==> src/rtl/ctrl_pkg.sv <==
// ----------------------------------------------------------------------------
// ctrl_pkg
// Shared definitions for the multi-cycle control FSM:
//   - state_t   : FSM state encoding (also exposed on the debug state port)
//   - OP_*      : instruction opcodes (IR[31:26]) understood by the controller
//   - ALUOP_*   : encodings expected by the downstream ALU-control decoder
//   - PCSRC_* / ALUSRCB_* : datapath mux select encodings
//   - ctrl_t    : bundle of all control outputs
//   - decode_next() : DECODE-state dispatch; FETCH marks an unsupported opcode
// ----------------------------------------------------------------------------
package ctrl_pkg;

    typedef enum logic [3:0] {
        S_FETCH    = 4'd0,
        S_DECODE   = 4'd1,
        S_MEMADR   = 4'd2,
        S_MEMREAD  = 4'd3,
        S_MEMWB    = 4'd4,
        S_MEMWRITE = 4'd5,
        S_EXEC     = 4'd6,
        S_ALUWB    = 4'd7,
        S_BRANCH   = 4'd8,
        S_IMMEX    = 4'd9,
        S_IMMWB    = 4'd10,
        S_JUMP     = 4'd11
    } state_t;

    localparam logic [5:0] OP_RTYPE = 6'b000000;
    localparam logic [5:0] OP_J     = 6'b000010;
    localparam logic [5:0] OP_BEQ   = 6'b000100;
    localparam logic [5:0] OP_BNE   = 6'b000101;
    localparam logic [5:0] OP_ADDI  = 6'b001000;
    localparam logic [5:0] OP_SLTI  = 6'b001010;
    localparam logic [5:0] OP_SLTIU = 6'b001011;
    localparam logic [5:0] OP_ANDI  = 6'b001100;
    localparam logic [5:0] OP_ORI   = 6'b001101;
    localparam logic [5:0] OP_XORI  = 6'b001110;
    localparam logic [5:0] OP_LW    = 6'b100011;
    localparam logic [5:0] OP_SW    = 6'b101011;

    localparam logic [3:0] ALUOP_RTYPE = 4'b0000;
    localparam logic [3:0] ALUOP_BEQ   = 4'b0100;
    localparam logic [3:0] ALUOP_BNE   = 4'b0101;
    localparam logic [3:0] ALUOP_ADD   = 4'b1000;

    localparam logic [1:0] PCSRC_ALU    = 2'b00;
    localparam logic [1:0] PCSRC_ALUOUT = 2'b01;
    localparam logic [1:0] PCSRC_JUMP   = 2'b10;

    localparam logic [1:0] ALUSRCB_REG   = 2'b00;
    localparam logic [1:0] ALUSRCB_FOUR  = 2'b01;
    localparam logic [1:0] ALUSRCB_IMM   = 2'b10;
    localparam logic [1:0] ALUSRCB_IMMSH = 2'b11;

    typedef struct packed {
        logic       iord;
        logic       mem_write;
        logic       ir_write;
        logic       pc_write;
        logic       branch;
        logic       branch_ne;
        logic       alu_src_a;
        logic       reg_dst;
        logic       mem_to_reg;
        logic       reg_write;
        logic [1:0] pc_src;
        logic [1:0] alu_src_b;
        logic [3:0] alu_op;
    } ctrl_t;

    // Every supported opcode leaves DECODE for a non-FETCH state, so a
    // FETCH result doubles as the "unsupported opcode" indication.
    function automatic state_t decode_next(input logic [5:0] op);
        state_t nxt;
        case (op)
            OP_LW, OP_SW:                  nxt = S_MEMADR;
            OP_RTYPE:                      nxt = S_EXEC;
            OP_BEQ, OP_BNE:                nxt = S_BRANCH;
            OP_ADDI, OP_SLTI, OP_SLTIU,
            OP_ANDI, OP_ORI, OP_XORI:      nxt = S_IMMEX;
            OP_J:                          nxt = S_JUMP;
            default:                       nxt = S_FETCH;
        endcase
        return nxt;
    endfunction

endpackage

==> src/rtl/ctrl_fsm_out.sv <==
// ----------------------------------------------------------------------------
// ctrl_fsm_out
// Combinational output decoder of the control FSM (Moore, except FETCH
// gating IRWrite/PCWrite on mem_ready).
// Ports:
//   i_state     : current FSM state
//   i_op_q      : opcode latched in DECODE
//   i_mem_ready : memory handshake
//   o_ctrl      : full control-signal bundle
// ----------------------------------------------------------------------------
module ctrl_fsm_out
    import ctrl_pkg::*;
(
    input  state_t     i_state,
    input  logic [5:0] i_op_q,
    input  logic       i_mem_ready,
    output ctrl_t      o_ctrl
);

    // Map state / latched opcode to control signals; all-zero with ALU add as base.
    always_comb begin
        o_ctrl        = '0;
        o_ctrl.alu_op = ALUOP_ADD;
        case (i_state)
            S_FETCH: begin
                o_ctrl.alu_src_b = ALUSRCB_FOUR;
                o_ctrl.pc_src    = PCSRC_ALU;
                o_ctrl.ir_write  = i_mem_ready;
                o_ctrl.pc_write  = i_mem_ready;
            end
            S_DECODE: begin
                // Precompute the branch target while the opcode is decoded.
                o_ctrl.alu_src_b = ALUSRCB_IMMSH;
            end
            S_MEMADR: begin
                // Address add is fixed: sw[3:0] would alias the sltiu ALUOp.
                o_ctrl.alu_src_a = 1'b1;
                o_ctrl.alu_src_b = ALUSRCB_IMM;
            end
            S_MEMREAD: begin
                o_ctrl.iord = 1'b1;
            end
            S_MEMWB: begin
                o_ctrl.mem_to_reg = 1'b1;
                o_ctrl.reg_write  = 1'b1;
            end
            S_MEMWRITE: begin
                o_ctrl.iord      = 1'b1;
                o_ctrl.mem_write = 1'b1;
            end
            S_EXEC: begin
                o_ctrl.alu_src_a = 1'b1;
                o_ctrl.alu_src_b = ALUSRCB_REG;
                o_ctrl.alu_op    = ALUOP_RTYPE;
            end
            S_ALUWB: begin
                o_ctrl.reg_dst   = 1'b1;
                o_ctrl.reg_write = 1'b1;
            end
            S_BRANCH: begin
                o_ctrl.alu_src_a = 1'b1;
                o_ctrl.alu_src_b = ALUSRCB_REG;
                o_ctrl.pc_src    = PCSRC_ALUOUT;
                if (i_op_q == OP_BNE) begin
                    o_ctrl.alu_op    = ALUOP_BNE;
                    o_ctrl.branch_ne = 1'b1;
                end else if (i_op_q == OP_BEQ) begin
                    o_ctrl.alu_op = ALUOP_BEQ;
                    o_ctrl.branch = 1'b1;
                end else begin
                    o_ctrl.alu_op = ALUOP_ADD;
                end
            end
            S_IMMEX: begin
                // Immediate opcodes carry their ALU operation in the low nibble.
                o_ctrl.alu_src_a = 1'b1;
                o_ctrl.alu_src_b = ALUSRCB_IMM;
                o_ctrl.alu_op    = i_op_q[3:0];
            end
            S_IMMWB: begin
                o_ctrl.reg_write = 1'b1;
            end
            S_JUMP: begin
                o_ctrl.pc_src   = PCSRC_JUMP;
                o_ctrl.pc_write = 1'b1;
            end
            default: begin
                o_ctrl.alu_op = ALUOP_ADD;
            end
        endcase
    end

endmodule

==> src/rtl/ctrl_fsm.sv <==
// ----------------------------------------------------------------------------
// ctrl_fsm
// Multi-cycle processor control FSM. Holds the state register, the opcode
// latched in DECODE (op_q) and a sticky illegal-opcode flag; output decode
// lives in ctrl_fsm_out.
// Ports:
//   clk, rst_n       : clock, synchronous active-low reset
//   opcode[5:0]      : IR[31:26], valid from DECODE onward
//   mem_ready        : memory access completes in the cycle it is high
//   IorD .. RegWrite : 1-bit datapath controls
//   PCSrc, ALUSrcB   : 2-bit mux selects
//   ALUOp[3:0]       : ALU-control decoder operation
//   illegal          : sticky unsupported-opcode flag
//   state[3:0]       : current state for debug
// ----------------------------------------------------------------------------
module ctrl_fsm
    import ctrl_pkg::*;
(
    input  logic       clk,
    input  logic       rst_n,
    input  logic [5:0] opcode,
    input  logic       mem_ready,
    output logic       IorD,
    output logic       MemWrite,
    output logic       IRWrite,
    output logic       PCWrite,
    output logic       Branch,
    output logic       BranchNe,
    output logic       ALUSrcA,
    output logic       RegDst,
    output logic       MemtoReg,
    output logic       RegWrite,
    output logic [1:0] PCSrc,
    output logic [1:0] ALUSrcB,
    output logic [3:0] ALUOp,
    output logic       illegal,
    output logic [3:0] state
);

    state_t     r_state;
    state_t     w_next;
    state_t     w_dec_next;
    logic [5:0] r_op_q;
    logic       r_illegal;
    ctrl_t      w_ctrl;

    assign w_dec_next = decode_next(opcode);

    // Next-state logic; unknown encodings recover to FETCH.
    always_comb begin
        w_next = S_FETCH;
        case (r_state)
            S_FETCH:    w_next = mem_ready ? S_DECODE : S_FETCH;
            S_DECODE:   w_next = w_dec_next;
            S_MEMADR: begin
                if (r_op_q == OP_LW) begin
                    w_next = S_MEMREAD;
                end else if (r_op_q == OP_SW) begin
                    w_next = S_MEMWRITE;
                end else begin
                    w_next = S_FETCH;
                end
            end
            S_MEMREAD:  w_next = mem_ready ? S_MEMWB : S_MEMREAD;
            S_MEMWRITE: w_next = mem_ready ? S_FETCH : S_MEMWRITE;
            S_EXEC:     w_next = S_ALUWB;
            S_IMMEX:    w_next = S_IMMWB;
            S_MEMWB,
            S_ALUWB,
            S_IMMWB,
            S_BRANCH,
            S_JUMP:     w_next = S_FETCH;
            default:    w_next = S_FETCH;
        endcase
    end

    // State register, opcode latch and sticky illegal flag.
    always_ff @(posedge clk) begin
        if (!rst_n) begin
            r_state   <= S_FETCH;
            r_op_q    <= 6'd0;
            r_illegal <= 1'b0;
        end else begin
            r_state <= w_next;
            if (r_state == S_DECODE) begin
                r_op_q <= opcode;
                if (w_dec_next == S_FETCH) begin
                    r_illegal <= 1'b1;
                end
            end
        end
    end

    ctrl_fsm_out u_out (
        .i_state     (r_state),
        .i_op_q      (r_op_q),
        .i_mem_ready (mem_ready),
        .o_ctrl      (w_ctrl)
    );

    // Write enables are forced low while reset is held, so a reset asserted
    // mid-access never leaves a stray write strobe active.
    assign IorD     = w_ctrl.iord;
    assign MemWrite = w_ctrl.mem_write & rst_n;
    assign IRWrite  = w_ctrl.ir_write  & rst_n;
    assign PCWrite  = w_ctrl.pc_write  & rst_n;
    assign Branch   = w_ctrl.branch;
    assign BranchNe = w_ctrl.branch_ne;
    assign ALUSrcA  = w_ctrl.alu_src_a;
    assign RegDst   = w_ctrl.reg_dst;
    assign MemtoReg = w_ctrl.mem_to_reg;
    assign RegWrite = w_ctrl.reg_write & rst_n;
    assign PCSrc    = w_ctrl.pc_src;
    assign ALUSrcB  = w_ctrl.alu_src_b;
    assign ALUOp    = w_ctrl.alu_op;
    assign illegal  = r_illegal;
    assign state    = r_state;

endmodule

==> config.mk <==
export PLATFORM = ihp-sg13g2
export DESIGN_NAME = ctrl_fsm
export DESIGN_NICKNAME = d
export VERILOG_FILES = /design/src/rtl/ctrl_pkg.sv /design/src/rtl/ctrl_fsm_out.sv /design/src/rtl/ctrl_fsm.sv
export SDC_FILE = /design/constraint.sdc
export NUM_CORES = 1
export LEC_CHECK = 0
export BUFFER_PORTS_ARGS = -buffer_cell sg13g2_buf_2
export CAP_MARGIN = 20
export CORE_AREA = 22 22 85 88
export DETAILED_ROUTE_END_ITERATION = 8
export DIE_AREA = 0 0 107 110
export GPL_TIMING_DRIVEN = 0
export PLACE_DENSITY = 0.67
export REMOVE_ABC_BUFFERS = 1
export SYNTH_ARGS = -nofsm -noshare
export SYNTH_HDL_FRONTEND = slang
export SYNTH_SLANG_ARGS = --single-unit
==> constraint.sdc <==
create_clock -name clk -period 2.5 [get_ports clk]
set_input_delay 0.25 -clock clk [delete_from_list [all_inputs] [get_ports clk]]
set_output_delay 0.25 -clock clk [all_outputs]
set_load 0.05 [all_outputs]
---- Word level (Yosys, flattened, before mapping) ----
Index checks and enable logic that the tools add are counted.
cells by class
  eq/ne operators ......................... 26
  multiplexer cells ....................... 24
  bitwise gates (word level) .............. 4
  reduce and logical (&&, ||, !) cells .... 11
operator list
  kind                                                             number
  6-bit by 4-bit == test with 1-bit output, second input constant  6
  4-bit case mux with 7 select lines                               1
  6-bit by 3-bit == test with 1-bit output, second input constant  4
  6-bit == test, second input constant                             4
  4-bit case mux with 5 select lines                               1
  4-bit by 3-bit == test with 1-bit output, second input constant  4
  4-bit == test, second input constant                             4
  3-bit two-way mux                                                4
  4-bit case mux with 3 select lines                               1
  1-bit two-way mux                                                11
  4-bit by 2-bit == test with 1-bit output, second input constant  2
  4-bit logical NOT                                                2
  4-bit two-way mux                                                2
  2-bit OR reduction                                               4
  6-bit by 2-bit == test with 1-bit output, second input constant  1
  6-bit logical NOT                                                1
  2-bit case mux with 3 select lines                               1
  6-bit OR reduction                                               1
  1-bit AND                                                        4
  4-bit by 1-bit == test with 1-bit output, second input constant  1
  2-bit case mux with 2 select lines                               1
  4-bit OR reduction                                               1
  3-bit OR reduction                                               1
  2-bit two-way mux                                                1
  other kinds (2)                                                  2
storage, ports and cells
  input bits .............................. 9
  flip-flop bits (word level) ............. 11
  logic and storage cells ................. 68

---- Depth between registers and ports, before layout ----
Gate-level depths: netlist of run 1.
  depth in word-level cells ............... 5
  depth in mapped cells ................... 7

---- Cells and area by module ----
Synthesis of run 1 repeated with hierarchy kept, for this count alone.
second synthesis, totals
  cell total of the unflattened synthesis .. 136
  area, all modules ....................... 1819.8 um2
modules (own cells, without submodules)
  module        sequential area each (um2)  cells an instance  area each (um2)  times used
  ctrl_fsm      538.9                       92                 1386.1           1
  ctrl_fsm_out  0.0                         44                 433.6            1

---- Worst setup path after synthesis of run 1 ----
OpenSTA, ideal clock, no wires.
  path kind ............................... register to output
  from .................................... register r_state[0], in the netlist state[0]
  to ...................................... output port Branch
  arrival time ............................ 1391 ps
  cell stages (with the launch flop) ...... 5
  buffers on the path ..................... 1
  path slack .............................. 859 ps
  path through ............................ dfrbpq_1 > buf_1 > nor2_1 > nor2b_1 > and3_1
between the ends
  longest elaborated chain between the ends .. 2
RTL lines
  item                    line                RTL
  from (decl)             ctrl_fsm.sv:40      state_t r_state;
  from (signal assigned)  ctrl_fsm.sv:84      r_state <= w_next;
  4-bit == test           ctrl_fsm_out.sv:24  case (i_state)
  2-bit two-way mux       ctrl_fsm_out.sv:24
  to (decl)               ctrl_fsm.sv:27      output logic Branch,
Every way passes these cells.

---- Final worst setup path of run 1 ----
  from .................................... register r_state[2], in the netlist state[2]
  to ...................................... output port MemWrite
between the ends
  longest elaborated chain between the ends .. 3
RTL lines
  item                                      line                RTL
  4-bit by 3-bit == test with 1-bit output  ctrl_fsm_out.sv:24
  1-bit two-way mux                         ctrl_fsm_out.sv:24
  1-bit AND                                 ctrl_fsm.sv:104     assign MemWrite = w_ctrl.mem_write & rst_n;
  to (decl)                                 ctrl_fsm.sv:24      output logic MemWrite,
Every way passes these cells.

==> flow_summary.json, run 1 <==
{
  "path_clk_slew_ns": 0.07,
  "wire_per_inst_um": 24.28,
  "fmax_mhz": 637.4,
  "rsz0062_at_grt": "no",
  "slew_headroom_pct": 85.25,
  "power_density_nw_per_um2": 185.2,
  "insertion_delay_ns": 0.17,
  "placed_cells": 172,
  "end_kind": "output pin",
  "grt_max_degree": 9,
  "antennaDiodeCount": 0,
  "cp_top_family": "buffers and inverters",
  "start_util_pct": 41.13,
  "drcViolationCount": 0,
  "rr_endpoint": "state[1]$_SDFF_PN0_",
  "p_comb_share_pct": 18.0,
  "synth_seq_area_share_pct": 32.43,
  "synth_comb_area_leader": "simple AND/OR/NAND/NOR gates",
  "core_um2": 4041,
  "p_sw_share_pct": 22.55,
  "setup_viol": 0,
  "p_seq_share_pct": 65.0,
  "crit_top_cell": "buf_1",
  "yosys.area_share.simple_pct": 36.57,
  "arrival_ns": 1.32,
  "fin_hold_ws_ns": 0.2970,
  "cts_resized": 0,
  "hold_class": "reg2reg",
  "antenna_found_initial": 0,
  "fanout_violations": 0,
  "post_synth.cell_area_avg_um2": 13.09,
  "fin_crit_sh_pct": 62.76,
  "finalHoldViolCount": 0,
  "ir_drop_mv": 1.994,
  "tap_cells": 0,
  "cp_max_fo": 8,
  "min_from": "illegal$_SDFFE_PN0P_",
  "stdcell_area_um2": 2068,
  "drt-initial-drc-count": 75,
  "nets": 186,
  "syn_to_final_growth_pct": 24.45,
  "num_io_pins": 32,
  "gp_congestion": 0.5273,
  "h-tree-depth": 1,
  "synth-xor-area-share_pct": 0.8734,
  "highest_layer": "Metal4",
  "synth_cell_types": 29,
  "cp_cell_sequence": "buf_1 -> buf_1 -> nor2b_1 -> and3_1 -> buf_2",
  "die_area_um2": 11770,
  "reg2reg_slack_ns": 1.03,
  "nFillCells": 268,
  "tightest_slew_ns": 0.3698,
  "postCtsHoldBufs": 0,
  "critPathBufInv": 3,
  "wl_metal4_um": 78,
  "finalWirelength_um": 4274,
  "cp_slowest_stage_delay_ns": 0.23,
  "synth_warnings": 1,
  "final.min_clock_period_ns": 1.569,
  "post_drt_via_cell_ratio": 5.909,
  "min_to": "illegal$_SDFFE_PN0P_",
  "die_w_um": 107,
  "holdPathStages": 2,
  "cts_root_buf": "buf_2",
  "portBuffers": 31,
  "synth_mux_area_share_pct": 6.551,
  "critPathLaunchType": "flip-flop",
  "place_area_um2": 2036,
  "p_sw_mw": 0.08638,
  "cts_tree": "done",
  "maxSlewViolCount": 0,
  "wl_metal3_um": 2062,
  "layoutNonFillerInstCount": 176,
  "cts_buffer_depth": 2,
  "crit_type": "reg2out",
  "maxCapViolCount": 0,
  "cts_buffers": 3,
  "cts.sinks": 11,
  "power.clock.fraction_pct": 17.0,
  "grt_overflow": 0,
  "synth_seq_cells": 11,
  "power.internal_mw": 0.2965,
  "ff2ff_path_depth": 7,
  "hpwl_um": 3570,
  "metal2_length_um": 2133,
  "syn_inst": 127,
  "grt_pass1_vias": 1051,
  "final.setup_skew_ns": 0.002078,
  "synth_compound_area_share_pct": 17.35,
  "drive_above_1_share_pct": 21.59,
  "via_count": 1040,
  "track_usage_pct": 5.221,
  "drt_first_pass_iters": 4,
  "leakagePower_nw": 127.1,
  "status": "complete, no violations",
  "r2r-start": "state[0]$_SDFF_PN0_",
  "final.setup.tns_ns": 0,
  "ant_nets": 0,
  "grt_pass1_wl_um": 6811,
  "rows": 17,
  "required_ns": 2.25,
  "syn_area_um2": 1662,
  "post-cts-setup-buffers": 0,
  "die_h_um": 110,
  "crit_slowest_cell": "nor2b_1"
}
[cell type report]
cell class | count | area [um2] | share of cell area [%]
tie cells | 11 | 79.83 | 3.860
clock buffers | 3 | 27.22 | 1.316
clock inverters | 1 | 5.443 | 0.2632
repair buffers | 41 | 353.8 | 17.11
inverters | 8 | 43.55 | 2.105
multi-input cells | 101 | 1020 | 49.30
flip-flops and latches | 11 | 538.9 | 26.05
[state kept, by name (all words and copies together), names as in the netlist]
name	count
r_op_q	6
state	4
illegal	1
[per-stage QoR]
step	worst slack (ns)	util [%]	total power [mW]
after floorplan	0.9286	-	0.2975
after global placement	1.061	48.59	0.3179
after detailed placement	1.067	50.38	0.3222
after CTS	0.9139	51.19	0.3841
after global routing	0.7901	51.19	0.3981
final	0.9310	51.19	0.3830
[synthesized netlist by cell type]
| cell | instances | area, um2 |
|---|---|---|
| nor4_2 | 1 | 21.77 |
| a221oi_1 | 1 | 14.52 |
| a21o_1 | 4 | 50.80 |
| a21oi_1 | 15 | 136.1 |
| o21ai_1 | 6 | 54.43 |
| nor2_2 | 1 | 10.89 |
| nand4_1 | 1 | 10.89 |
| nor4_1 | 4 | 43.55 |
| a22oi_1 | 3 | 32.55 |
| xor2_1 | 1 | 14.52 |
| inv_1 | 8 | 43.55 |
| mux2_1 | 6 | 108.9 |
| nand2_1 | 5 | 36.29 |
| buf_4 | 1 | 14.52 |
| nor2_1 | 17 | 123.4 |
| or3_1 | 1 | 12.70 |
| nor2b_1 | 8 | 72.58 |
| and3_1 | 5 | 63.50 |
| tiehi | 1 | 7.258 |
| and4_1 | 1 | 14.52 |
| dfrbpq_1 | 11 | 538.9 |
| buf_1 | 4 | 29.03 |
| nor2b_2 | 2 | 25.40 |
| and2_1 | 7 | 63.50 |
| nand2b_1 | 3 | 27.22 |
| nor3_1 | 4 | 36.29 |
| buf_2 | 1 | 9.072 |
| nand3_1 | 3 | 27.22 |
| or2_1 | 2 | 18.14 |
[metal layers]
| layer | up-vias | track usage (%) |
|---|---|---|
| Metal2 | 483 | 12.70 |
| Metal1 | 537 | - |
| Metal5 | - | 0 |
| Metal3 | 20 | 8.599 |
| Metal4 | 0 | 0 |
[worst max-delay path by stage]
stage                                    from                  end  slack [ns]  depth (start not counted)
after floorplan           state[0]$_SDFF_PN0_               Branch        0.93                          3
after global placement    state[0]$_SDFF_PN0_  state[1]$_SDFF_PN0_        1.06                          5
after detailed placement  state[0]$_SDFF_PN0_  state[1]$_SDFF_PN0_        1.07                          7
after CTS                 state[2]$_SDFF_PN0_             MemWrite        0.91                          5
after global routing      state[2]$_SDFF_PN0_             RegWrite        0.79                          6
final                     state[2]$_SDFF_PN0_             MemWrite        0.93                          5
[cell families (layout without fill, tap and decap cells)]
family	after synthesis	in the layout
DFF	11	11
xor gates and xnor gates	1	1
buffers and inverters	14	53
AOI/OAI and AO/OA	29	29
other	1	11
muxes	6	6
and+or+nand+nor	65	65
[placed cells by master, fill, tap and decap left out, types with 5 or more instances in the layout]
cell	n
buf_2	34
nor2_1	17
a21oi_1	15
dfrbpq_1	11
tiehi	11
buf_1	10
inv_1	9
nor2b_1	8
and2_1	7
o21ai_1	6
mux2_1	6
and3_1	5
nand2_1	5
[power groups by stage]
| stage | Sequential [mW] | Clock (mW) | Combinational, mW |
|---|---|---|---|
| floorplan | 0.259 | 0 | 0.0387 |
| global placement | 0.256 | 0 | 0.0618 |
| detailed placement | 0.254 | 0 | 0.0685 |
| CTS | 0.249 | 0.0665 | 0.0689 |
| global route | 0.249 | 0.0739 | 0.0757 |
| finish | 0.249 | 0.0653 | 0.0690 |
[worst reg2reg max path: stages (launching register included)]
cell and delay (ns):
dfrbpq_1 0.21, buf_1 0.19, nor2b_2 0.23, nand2_1 0.19, buf_1 0.19, nor4_1 0.19
a221oi_1 0.08, a21oi_1 0.09
(Power assumes the default switching activity.)
==> inputs of run 2 (changes only) <==
==> constraint.sdc (replaced) <==
create_clock -name clk -period 1.5 [get_ports clk]
set_input_delay 0.15 -clock clk [delete_from_list [all_inputs] [get_ports clk]]
set_output_delay 0.15 -clock clk [all_outputs]
set_load 0.05 [all_outputs]
==> flow_summary.json, run 2 (synthesized netlist as in run 1, its figures left out) <==
{
  "power_density_nw_per_um2": 305.0,
  "grt_max_degree": 9,
  "grt_pass1_vias": 1051,
  "insertion_delay_ns": 0.17,
  "required_ns": 1.35,
  "rows": 17,
  "num_io_pins": 32,
  "nFillCells": 267,
  "hold_class": "in2reg",
  "antennaDiodeCount": 0,
  "grt_pass1_wl_um": 6811,
  "final.setup_skew_ns": 0.001193,
  "drive_above_1_share_pct": 22.91,
  "die_w_um": 107,
  "arrival_ns": 1.24,
  "layoutNonFillerInstCount": 179,
  "die_area_um2": 11770,
  "gp_congestion": 0.5273,
  "fanout_violations": 0,
  "antenna_found_initial": 0,
  "nets": 189,
  "start_util_pct": 41.13,
  "via_count": 1032,
  "path_clk_slew_ns": 0.07,
  "post_drt_via_cell_ratio": 5.765,
  "cts_buffers": 3,
  "final.min_clock_period_ns": 1.390,
  "fin_crit_sh_pct": 92.66,
  "finalHoldViolCount": 0,
  "drcViolationCount": 0,
  "tap_cells": 0,
  "ir_drop_mv": 3.330,
  "ant_nets": 0,
  "leakagePower_nw": 125.7,
  "maxCapViolCount": 0,
  "drt-initial-drc-count": 50,
  "status": "complete, no violations",
  "largest_register_ffs": 6,
  "end_kind": "output pin",
  "final.setup.tns_ns": 0,
  "tightest_slew_ns": 0.3785,
  "wire_per_inst_um": 23.91,
  "setup_viol": 0,
  "largest_register": "r_op_q",
  "slew_headroom_pct": 84.91,
  "final_common_cell": "buf_2",
  "maxSlewViolCount": 0,
  "core_um2": 4041,
  "cts.sinks": 11,
  "track_usage_pct": 5.221,
  "syn_to_final_growth_pct": 26.31,
  "power_mw": 0.6402,
  "critPathLaunchType": "flip-flop",
  "crit_type": "reg2out",
  "cts_root_buf": "buf_2",
  "final_cell_mix": "buf_2, nor2_1, a21oi_1",
  "postCtsHoldBufs": 0,
  "h-tree-depth": 1,
  "fin_util_pct": 51.95,
  "fin_hold_ws_ns": 0.2586,
  "stdcell_area_um2": 2099,
  "fmax_mhz": 719.5,
  "grt_overflow": 0,
  "finalWirelength_um": 4280,
  "cp_max_fo": 8,
  "cts_tree": "done",
  "drt_first_pass_iters": 4,
  "die_h_um": 110,
  "fin_ws_ns": 0.1101,
  "hpwl_um": 3570,
  "place_area_um2": 2036,
  "cts_buffer_depth": 2,
  "dp_slack_ns": 0.06674,
  "portBuffers": 31,
  "placed_cells": 172
}
## run 2: cell count changes in the layout (fill, tap and decap cells not counted), sizes merged
cell	delta
buf	+3
## run 2: cell type report
type | instances | area [um2] | share of cell area, %
flip-flops and latches | 11 | 538.9 | 25.67
inverters | 8 | 43.55 | 2.074
multi-input cells | 101 | 1027 | 48.92
tie cells | 11 | 79.83 | 3.803
clock inverters | 1 | 5.443 | 0.2593
clock buffers | 3 | 27.22 | 1.296
repair buffers | 44 | 377.4 | 17.98
## run 2: final timing paths
kind / startpoint / end / slack (ns) / cells past startpoint
max: state[3]$_SDFF_PN0_ / RegWrite / 0.11 / 6
min: rst_n / r_op_q[0]$_SDFFE_PN0P_ / 0.26 / 3
max reg2reg: state[0]$_SDFF_PN0_ / state[1]$_SDFF_PN0_ / 0.14 / 7
min reg2reg: illegal$_SDFFE_PN0P_ / illegal$_SDFFE_PN0P_ / 0.30 / 2
## run 2: power by group
group	internal (mW)	switching (mW)
Sequential	0.408	0.00633
Combinational	0.0454	0.0718
Clock	0.0421	0.0660
Total	0.496	0.144
## run 2: worst max-delay path, cell delays in order (launching register included)
cell and delay [ns]:
dfrbpq_1 0.25, buf_1 0.19, inv_1 0.18, nor2_1 0.13, a22oi_1 0.09, nor2b_1 0.07
buf_2 0.16
## run 2: timing repair
action                                  in CTS  in global routing
endpoints found under the setup margin       0                  8
resized for setup                            0                  3
setup buffers                                0                  3
## run 2: per-layer routing
layer / wire (um) / track usage (%) / vias to the layer above / part of all wire [%]
Metal1: - / - / 541 / -
Metal2: 2144 / 12.70 / 476 / 50
Metal3: 2061 / 8.599 / 15 / 48
Metal4: 74 / 0 / 0 / 1.7
Metal5: 0 / 0 / - / 0
==> inputs of run 3 (changes only) <==
--- a/config.mk
+++ b/config.mk
@@ -7,9 +7,9 @@
 export LEC_CHECK = 0
 export BUFFER_PORTS_ARGS = -buffer_cell sg13g2_buf_2
 export CAP_MARGIN = 20
-export CORE_AREA = 22 22 85 88
+export CORE_AREA = 20 20 83 86
 export DETAILED_ROUTE_END_ITERATION = 8
-export DIE_AREA = 0 0 107 110
+export DIE_AREA = 0 0 103 106
 export GPL_TIMING_DRIVEN = 0
 export PLACE_DENSITY = 0.67
 export REMOVE_ABC_BUFFERS = 1
==> flow_summary.json, run 3 (synthesized netlist as in run 1, its figures left out) <==
{
  "final.setup.tns_ns": 0,
  "tightest_slew_ns": 0.3187,
  "crit_type": "reg2out",
  "rr_endpoint": "state[1]$_SDFF_PN0_",
  "power.clock.fraction_pct": 17.3,
  "ff2ff_path_depth": 7,
  "min_to": "r_op_q[3]$_SDFFE_PN0P_",
  "tap_cells": 0,
  "wl_metal4_um": 160,
  "ant_nets": 0,
  "die_w_um": 103,
  "p_sw_share_pct": 22.69,
  "r2r-start": "state[0]$_SDFF_PN0_",
  "status": "complete, no violations",
  "reg2reg_slack_ns": 0.16,
  "core_um2": 3774,
  "final.min_clock_period_ns": 1.381,
  "grt_max_degree": 9,
  "metal2_length_um": 1925,
  "setup_viol": 0,
  "p_seq_share_pct": 64.7,
  "p_sw_mw": 0.1452,
  "cts_buffer_depth": 2,
  "fin_ws_ns": 0.1186,
  "start_util_pct": 44.04,
  "drcViolationCount": 0,
  "slew_headroom_pct": 87.29,
  "startpoint": "state[2]$_SDFF_PN0_",
  "insertion_delay_ns": 0.17,
  "portBuffers": 31,
  "largest_register_ffs": 6,
  "num_io_pins": 32,
  "finalWirelength_um": 3957,
  "path_clk_slew_ns": 0.08,
  "post_drt_via_cell_ratio": 5.898,
  "wire_per_inst_um": 22.48,
  "cts_tree": "done",
  "min_from": "opcode[3]",
  "fin_crit_sh_pct": 92.09,
  "maxSlewViolCount": 0,
  "drt_first_pass_iters": 4,
  "cts.sinks": 11,
  "ir_drop_mv": 4.809,
  "seq_area_um2": 538.9,
  "power_density_nw_per_um2": 305.6,
  "leakagePower_nw": 112.2,
  "final.setup_skew_ns": 0.005354,
  "hpwl_um": 3240,
  "end_kind": "output pin",
  "gp_congestion": 0.5183,
  "largest_register": "r_op_q",
  "drive_above_1_share_pct": 25.57,
  "rows": 16,
  "rsz0062_at_grt": "no",
  "via_count": 1038,
  "critPathLaunchType": "flip-flop",
  "final_cell_mix": "buf_2, nor2_1, a21oi_1",
  "dp_slack_ns": 0.02839,
  "cts_resized": 1,
  "syn_to_final_growth_pct": 25.98,
  "arrival_ns": 1.23,
  "post-cts-setup-buffers": 0,
  "finalHoldViolCount": 0,
  "cp_max_fo": 8,
  "postCtsHoldBufs": 0,
  "fanout_violations": 0,
  "multi_input_area_um2": 1038,
  "hold_class": "in2reg",
  "track_usage_pct": 5.211,
  "cts_buffers": 3,
  "nFillCells": 227,
  "holdPathStages": 5,
  "fmax_mhz": 723.9,
  "maxCapViolCount": 0,
  "grt_pass1_vias": 962,
  "p_comb_share_pct": 17.9,
  "power.internal_mw": 0.4946,
  "h-tree-depth": 1,
  "wl_metal3_um": 1870,
  "die_h_um": 106,
  "antenna_found_initial": 0,
  "cts_root_buf": "buf_2",
  "antennaDiodeCount": 0,
  "nets": 186,
  "final_common_cell": "buf_2",
  "grt_pass1_wl_um": 6278,
  "grt_overflow": 0,
  "drt-initial-drc-count": 108,
  "required_ns": 1.35,
  "die_area_um2": 10920
}
==> run 3: cell count changes in the layout (fill, tap and decap cells not counted), sizes merged <==
| cell | delta |
|---|---|
| buf | -3 |
==> run 3: worst max-delay path by stage <==
stage	slack (ns)	cells past startpoint	to
CTS	0.03	7	ALUOp[2]
global route	0.03	6	Branch
global placement	0.03	5	state[1]$_SDFF_PN0_
finish	0.12	6	BranchNe
detailed placement	0.03	8	state[1]$_SDFF_PN0_
floorplan	0.03	3	Branch
==> run 3: cell type report <==
class / instances / share of cell area, %
clock inverters: 1 / 0.2600
multi-input cells: 101 / 49.57
clock buffers: 3 / 1.300
repair buffers: 41 / 17.16
flip-flops and latches: 11 / 25.74
tie cells: 11 / 3.813
inverters: 8 / 2.166
==> run 3: critical path: stages (launching register included) <==
cell	delay [ns]
dfrbpq_1	0.21
buf_2	0.12
buf_2	0.13
nand2b_1	0.15
nor2b_1	0.15
and3_1	0.15
buf_2	0.15
==> run 3: power by group through the flow <==
stage / Clock (mW) / Sequential, mW / Combinational, mW
floorplan: 0 / 0.431 / 0.0645
global placement: 0 / 0.427 / 0.102
detailed placement: 0 / 0.423 / 0.112
CTS: 0.116 / 0.414 / 0.113
global route: 0.130 / 0.414 / 0.125
finish: 0.111 / 0.414 / 0.115
==> run 3: through the flow <==
step,hold slack [ns],util (%),area (um2),power (mW),std cells
after floorplan,0.2365,-,1682,0.4958,131
after global placement,0.2748,52.02,1963,0.5286,162
after detailed placement,0.2804,53.94,2036,0.5352,172
after CTS,0.2407,54.86,2070,0.6431,176
after global routing,0.2504,55.48,2094,0.6698,176
final,0.2461,55.48,2094,0.6399,176
==> run 3: layer usage <==
metal   vias to the layer above  global-route usage, %  part of all wire, %
Metal5                        -                      0                    0
Metal3                       30                  8.163                   47
Metal2                      474                  13.20                   49
Metal1                      534                      -                    -
Metal4                        0                 0.2759                  4.0
